===== src/rtl/carfield_addr_rule_decoder.sv =====
// Programmable address-rule decoder: priority rule match, 2/4-way port interleave, lockable map, miss counter.
// Optional build macro CARFIELD_ADDR_RULE_OVERLAP_CHECK_EN rejects enabled rule writes that intersect another enabled rule.
`timescale 1ns/1ps
module carfield_addr_rule_decoder #(
  parameter int NumRules    = 8,
  parameter int NumPorts    = 8,
  parameter int AddrWidth   = 48,
  parameter int IntlvLsb    = 3,
  parameter int MissCntW    = 16,
  parameter int DefaultPort = 0,
  localparam int IdxW  = $clog2(NumRules),
  localparam int PortW = $clog2(NumPorts)
) (
  input  logic                 clk_i,
  input  logic                 rst_ni,
  input  logic                 cfg_valid_i,
  output logic                 cfg_ready_o,
  input  logic [IdxW-1:0]      cfg_idx_i,
  input  logic [AddrWidth-1:0] cfg_base_i,
  input  logic [AddrWidth-1:0] cfg_size_i,
  input  logic [PortW-1:0]     cfg_port_i,
  input  logic [1:0]           cfg_intlv_i,
  input  logic                 cfg_en_i,
  input  logic                 cfg_lock_i,
  output logic                 cfg_err_o,
  output logic                 locked_o,
  input  logic                 req_valid_i,
  output logic                 req_ready_o,
  input  logic [AddrWidth-1:0] req_addr_i,
  output logic                 dec_valid_o,
  input  logic                 dec_ready_i,
  output logic [PortW-1:0]     dec_port_o,
  output logic [IdxW-1:0]      dec_rule_o,
  output logic                 dec_err_o,
  output logic [MissCntW-1:0]  miss_cnt_o
);

  typedef enum logic {UNLOCKED, LOCKED} state_e;

  state_e state_q, state_d;
  logic   run_q;

  logic [AddrWidth-1:0] base_q  [NumRules];
  logic [AddrWidth-1:0] size_q  [NumRules];
  logic [PortW-1:0]     port_q  [NumRules];
  logic [1:0]           intlv_q [NumRules];
  logic                 en_q    [NumRules];
  logic [AddrWidth:0]   end_q   [NumRules];

  logic cfg_fire, cfg_write, cfg_drop, overlap;
  logic accept;

  // Range ends carry one extra bit so a rule touching the top of the space never wraps.
  always_comb begin
    for (int i = 0; i < NumRules; i++) begin
      end_q[i] = {1'b0, base_q[i]} + {1'b0, size_q[i]};
    end
  end

  assign cfg_fire = cfg_valid_i && cfg_ready_o;

`ifdef CARFIELD_ADDR_RULE_OVERLAP_CHECK_EN
  logic [AddrWidth:0] cfg_end;
  assign cfg_end = {1'b0, cfg_base_i} + {1'b0, cfg_size_i};

  always_comb begin
    overlap = 1'b0;
    if (cfg_en_i && (cfg_size_i != '0)) begin
      for (int i = 0; i < NumRules; i++) begin
        if ((IdxW'(i) != cfg_idx_i) && en_q[i] && (size_q[i] != '0) &&
            ({1'b0, cfg_base_i} < end_q[i]) && ({1'b0, base_q[i]} < cfg_end)) begin
          overlap = 1'b1;
        end
      end
    end
  end
`else
  assign overlap = 1'b0;
`endif

  always_ff @(posedge clk_i or negedge rst_ni) begin
    if (!rst_ni) begin
      state_q <= UNLOCKED;
      run_q   <= 1'b0;
    end else begin
      state_q <= state_d;
      run_q   <= 1'b1;
    end
  end

  // A write presented together with the lock pulse still lands before the map closes.
  always_comb begin
    state_d   = state_q;
    cfg_write = 1'b0;
    cfg_drop  = 1'b0;
    case (state_q)
      UNLOCKED: begin
        if (cfg_fire) begin
          cfg_write = !overlap;
          cfg_drop  = overlap;
        end
        if (cfg_lock_i) state_d = LOCKED;
      end
      LOCKED: begin
        cfg_drop = cfg_fire;
      end
      default: state_d = UNLOCKED;
    endcase
  end

  assign locked_o    = (state_q == LOCKED);
  assign cfg_ready_o = run_q;

  always_ff @(posedge clk_i or negedge rst_ni) begin
    if (!rst_ni) begin
      cfg_err_o <= 1'b0;
      for (int i = 0; i < NumRules; i++) begin
        base_q[i]  <= '0;
        size_q[i]  <= '0;
        port_q[i]  <= '0;
        intlv_q[i] <= '0;
        en_q[i]    <= 1'b0;
      end
    end else begin
      cfg_err_o <= cfg_drop;
      if (cfg_write) begin
        base_q[cfg_idx_i]  <= cfg_base_i;
        size_q[cfg_idx_i]  <= cfg_size_i;
        port_q[cfg_idx_i]  <= cfg_port_i;
        intlv_q[cfg_idx_i] <= cfg_intlv_i;
        en_q[cfg_idx_i]    <= cfg_en_i;
      end
    end
  end

  logic             hit;
  logic [IdxW-1:0]  hit_idx;
  logic [PortW-1:0] sel_port;
  logic [1:0]       sel_intlv;
  logic [1:0]       offset;
  logic [PortW:0]   port_sum;
  logic [PortW-1:0] hit_port;

  always_comb begin
    hit       = 1'b0;
    hit_idx   = '0;
    sel_port  = '0;
    sel_intlv = '0;
    for (int i = 0; i < NumRules; i++) begin
      if (!hit && en_q[i] && (size_q[i] != '0) &&
          ({1'b0, req_addr_i} >= {1'b0, base_q[i]}) && ({1'b0, req_addr_i} < end_q[i])) begin
        hit       = 1'b1;
        hit_idx   = IdxW'(i);
        sel_port  = port_q[i];
        sel_intlv = intlv_q[i];
      end
    end
    case (sel_intlv)
      2'd1:    offset = {1'b0, req_addr_i[IntlvLsb]};
      2'd2:    offset = req_addr_i[IntlvLsb+1:IntlvLsb];
      default: offset = 2'd0;
    endcase
    port_sum = {1'b0, sel_port} + (PortW+1)'(offset);
    hit_port = PortW'(port_sum % (PortW+1)'(NumPorts));
  end

  assign req_ready_o = run_q && (!dec_valid_o || dec_ready_i);
  assign accept      = req_valid_i && req_ready_o;

  always_ff @(posedge clk_i or negedge rst_ni) begin
    if (!rst_ni) begin
      dec_valid_o <= 1'b0;
      dec_port_o  <= '0;
      dec_rule_o  <= '0;
      dec_err_o   <= 1'b0;
      miss_cnt_o  <= '0;
    end else begin
      if (accept) begin
        dec_valid_o <= 1'b1;
        dec_port_o  <= hit ? hit_port : PortW'(DefaultPort);
        dec_rule_o  <= hit ? hit_idx : '0;
        dec_err_o   <= !hit;
        if (!hit && (miss_cnt_o != '1)) miss_cnt_o <= miss_cnt_o + 1'b1;
      end else if (dec_ready_i) begin
        dec_valid_o <= 1'b0;
      end
    end
  end

endmodule


===== config.mk =====
export PLATFORM = ihp-sg13g2
export DESIGN_NAME = carfield_addr_rule_decoder
export DESIGN_NICKNAME = d
export VERILOG_FILES = /design/src/rtl/carfield_addr_rule_decoder.sv
export SDC_FILE = /design/constraint.sdc
export NUM_CORES = 2
export LEC_CHECK = 0
export ABC_AREA = 1
export BUFFER_PORTS_ARGS = -buffer_cell sg13g2_buf_4
export CAP_MARGIN = 20
export CORE_UTILIZATION = 65
export CTS_BUF_LIST = sg13g2_buf_8
export DETAILED_ROUTE_END_ITERATION = 8
export GPL_ROUTABILITY_DRIVEN = 1
export PLACE_DENSITY_LB_ADDON = 0.08
export SYNTH_ARGS = -nofsm -noshare
export SYNTH_HDL_FRONTEND = slang
export SYNTH_SLANG_ARGS = --single-unit

===== constraint.sdc =====
create_clock -name clk_i -period 4.8 [get_ports clk_i]
set_input_delay 0.72 -clock clk_i [delete_from_list [all_inputs] [get_ports clk_i]]
set_output_delay 0.72 -clock clk_i [all_outputs]
set_load 0.03 [all_outputs]

==> metrics.md <==
| Metric | Value |
|---|---|
| Status | finished with violations |
| Failing checks | max-fanout violations, negative setup slack |
| Post-synth top flop | dfrbpq_1 |
| # Taps | 0 |
| Io pins | 187 |
| Crit path launch type | register |
| Max-fanout violation count | 1 |
| CTS max path bufs | 3 |
| Hpwl dp | 259000 um |
| Pre-CTS WS | -0.436 ns |
| Buffers on Ports | 186 |
| Hold_buf cts | 0 |
| DR WL/cell | approximately 28 um |
| Pwr per Cell Area | 117 nW/um^2 |
| First DRT Iteration DRCs | 5640 |
| Crit-path max FO | 3 |
| Total grt overflow | 0 |
| Core area | 191000 sq um |
| Slew Viols, Final | 0 |
| Fin nets | 11100 |
| Worst Skew | 0.0201 ns |
| Min setup slack post-route | -0.110 ns |
| Peak VDD IR | between 4 and 5 mV |
| Endpoints failing setup | 14 |
| Crit-path max cell delay | 0.19 ns |
| First drt pass iteration count | 7 |
| Min Clock Period, post-route | 4.91 ns |
| Root buf cell | buf_8 |
| Tot GR Track Use | 17.5% |
| Max-Cap Viols | 0 |
| Post-Syn Nets | 10900 |
| Diodes inserted | 0 |
| First-pass GRT wire length | ~460000 um |
| Vias | 70700 |
| Crit. End Element | register |
| Starting density of the core | 65.7% |
| Clk sinks | 843 |
| Antenna violations before repair | 2 |
| Tightest Pin Transition | 1.06 ns |
| Fin area | 129000 sq um |
| Max-slew headroom | a little under 60% |
| Critical path buffers and inverters | 6 |
| Post-Route WL | ~310000 um |
| Synth warnings | 1 |
| Die Width | 474 um |
| Hold Fails Final Rpt | 0 |
| Cell count after synthesis | 10800 |
| DIE AREA | between 200000 and 250000 sq um |
| Critical-path top delay cell | dfrbpq_2 |
| Later-pin clock latency in the skew report | 0.43 ns |
| Kind of critical path | reg -> reg |
| CTS Buf Count | approximately 120 |
| Netlist cell types | 39 |
| Vias in the first global route | between 60000 and 70000 |
| Number of synthesized register bits | 843 |
| Pin count of the biggest net entering global routing | 17 |
| Crit path DAT | 5.21 ns |
| DP Area | 124000 sq um |
| Clock-pin slew on the worst setup and hold paths | 0.03 ns |
| Remaining DRCs | 0 |
| Unrepaired setup endpoints after global routing | true |
| # rows | 115 |
| Final ANT Viol Nets | 0 |
| Top delay family on crit path | simple AND/OR/NAND/NOR gates |
| Share of cells above drive strength 1 | 10.2% |
| Period utilization | 102% |
| Final Wtd Congestion | between 0.5 and 0.6 |
| Commonest non-fill, non-tap cell in the layout | nand2_1 |
| Critical path required time | 5.10 ns |
| H-Tree Depth | 4 |
| Fmax | 0.204 GHz |
| Crit-path most repeated cell | nand2_2 |
| Netlist Area Pre-Place | 125000 sq um |
| Synthesized area per cell | 11.6 sq um |
| DR vias/cell | between 6 and 7 |
| TritonCTS clock tree | done |
| P&R area growth vs syn | 2.72% |
| Die Ht | 474 um |
| Worst hold path class | reg -> reg |
| Lkg Pwr | 4.43 uW |
| Most frequent cells in the layout | 2438 x nand2_1, 1160 x nor2_1, 1099 x inv_1, 1099 x o21ai_1, 903 x buf_1 |
| Sequential share of the synthesized area | 33.0% |
-- power by group --
part           switching (uW)  internal [uW]  total (uW)
registers                 111           9670        9780
clock network            1840           1990        3840
logic                     928            465        1390
total                    2880          12100       15000
-- tightest hold or removal path, delay by kind of cell (launching register included) --
kind	cells	cell delay [ns]
compound gates	1	0.05
buf+inv	1	0.03
flops	1	0.18
-- final timing paths --
check | startpoint | endpoint | slack, ns | cells after the start
min in group asynchronous | rst_ni | size_q[383] | 0.72 | 2
max in group asynchronous | rst_ni | size_q[348] | 2.77 | 7
setup reg to reg | base_q[336] | dec_port_o[2] | -0.11 | 63
hold / removal | dec_rule_o[0] | dec_rule_o[0] | 0.29 | 2
setup / recovery | base_q[336] | dec_port_o[2] | -0.11 | 63
hold reg to reg | dec_rule_o[0] | dec_rule_o[0] | 0.29 | 2
-- state kept, by name, indices dropped and copies added (netlist names) --
signal       cells
size_q         384
dec_err_o        1
port_q          24
dec_port_o       3
locked_o         1
cfg_err_o        1
dec_valid_o      1
dec_rule_o       3
miss_cnt_o      16
intlv_q         16
en_q             8
base_q         384
cfg_ready_o      1
-- area by class of cell --
cell class / instances / area, sq um
Clock buffer: 130 / 3070
Clock inverter: 8 / 47.2
Fill cell: 10300 / 62000
Inverter: 1173 / 6560
Multi-Input combinational cell: 7657 / 67300
Sequential cell: 843 / 41300
Tie cell: 1 / 7.26
Timing Repair Buffer: 1173 / 10200
-- stage by stage --
stage	hold slack, ns	cells	setup TNS, ns	utilization (%)	power [uW]
5_1_grt	0.310	11000	-8.19	67.5	15400
6_report	0.293	11000	-0.481	67.5	15000
4_1_cts	0.294	10900	0	67.0	14900
3_3_place_gp	0.278	10700	-6.59	65.0	11200
2_1_floorplan	0.266	10800	0	-	10700
3_5_place_dp	0.283	10700	-7.69	65.0	11200
-- repair_timing --
| action | CTS | global route |
|---|---|---|
| setup buffers | 69 | 73 |
| gates resized for setup | 37 | 80 |
| pin swaps | 33 | 64 |
| endpoints found under the setup margin | 21 | 23 |
-- synth_stat cells, types with 22 or more instances --
| master | count | area, sq um |
|---|---|---|
| a21o_1 | 39 | 495 |
| a21oi_1 | 538 | 4880 |
| a221oi_1 | 29 | 421 |
| a22oi_1 | 207 | 2250 |
| and2_1 | 74 | 671 |
| buf_1 | 931 | 6760 |
| buf_16 | 22 | 998 |
| buf_2 | 30 | 272 |
| buf_4 | 51 | 740 |
| buf_8 | 66 | 1560 |
| dfrbpq_1 | 843 | 41300 |
| inv_1 | 1094 | 5950 |
| inv_2 | 74 | 537 |
| nand2_1 | 2489 | 18100 |
| nand2_2 | 425 | 4630 |
| nand2b_1 | 265 | 2400 |
| nand2b_2 | 29 | 421 |
| nand3_1 | 343 | 3110 |
| nand3b_1 | 29 | 368 |
| nand4_1 | 80 | 871 |
| nor2_1 | 1178 | 8550 |
| nor2_2 | 56 | 610 |
| nor2b_1 | 178 | 1610 |
| nor3_1 | 88 | 798 |
| nor4_1 | 127 | 1380 |
| o21ai_1 | 1099 | 9970 |
| xnor2_1 | 245 | 3560 |
| xor2_1 | 71 | 1030 |
-- cells by family (layout without fill, tap and decap cells) --
family | Yosys count | after routing | share of synthesized area (%)
AND/OR/NAND/NOR | 5416 | 5416 | 35.3
buffers and inverters | 2273 | 2484 | 13.5
AO/OA/AOI/OAI | 1923 | 1923 | 14.5
flip-flops | 843 | 843 | 33.0
XOR/XNOR | 316 | 316 | 3.67
multiplexers | 2 | 2 | 0.0290
other | 1 | 1 | 0.00580
-- metal layers --
metal,part of all wire (%),wire (um),global-route usage [%],up-vias
Metal3,43,135000,27.6,3640
Metal5,0.62,1920,0.255,-
Metal1,-,-,-,34700
Metal4,9.9,30900,1.33,79
Metal2,46,145000,42.2,32300
(Power assumes the default switching activity.)
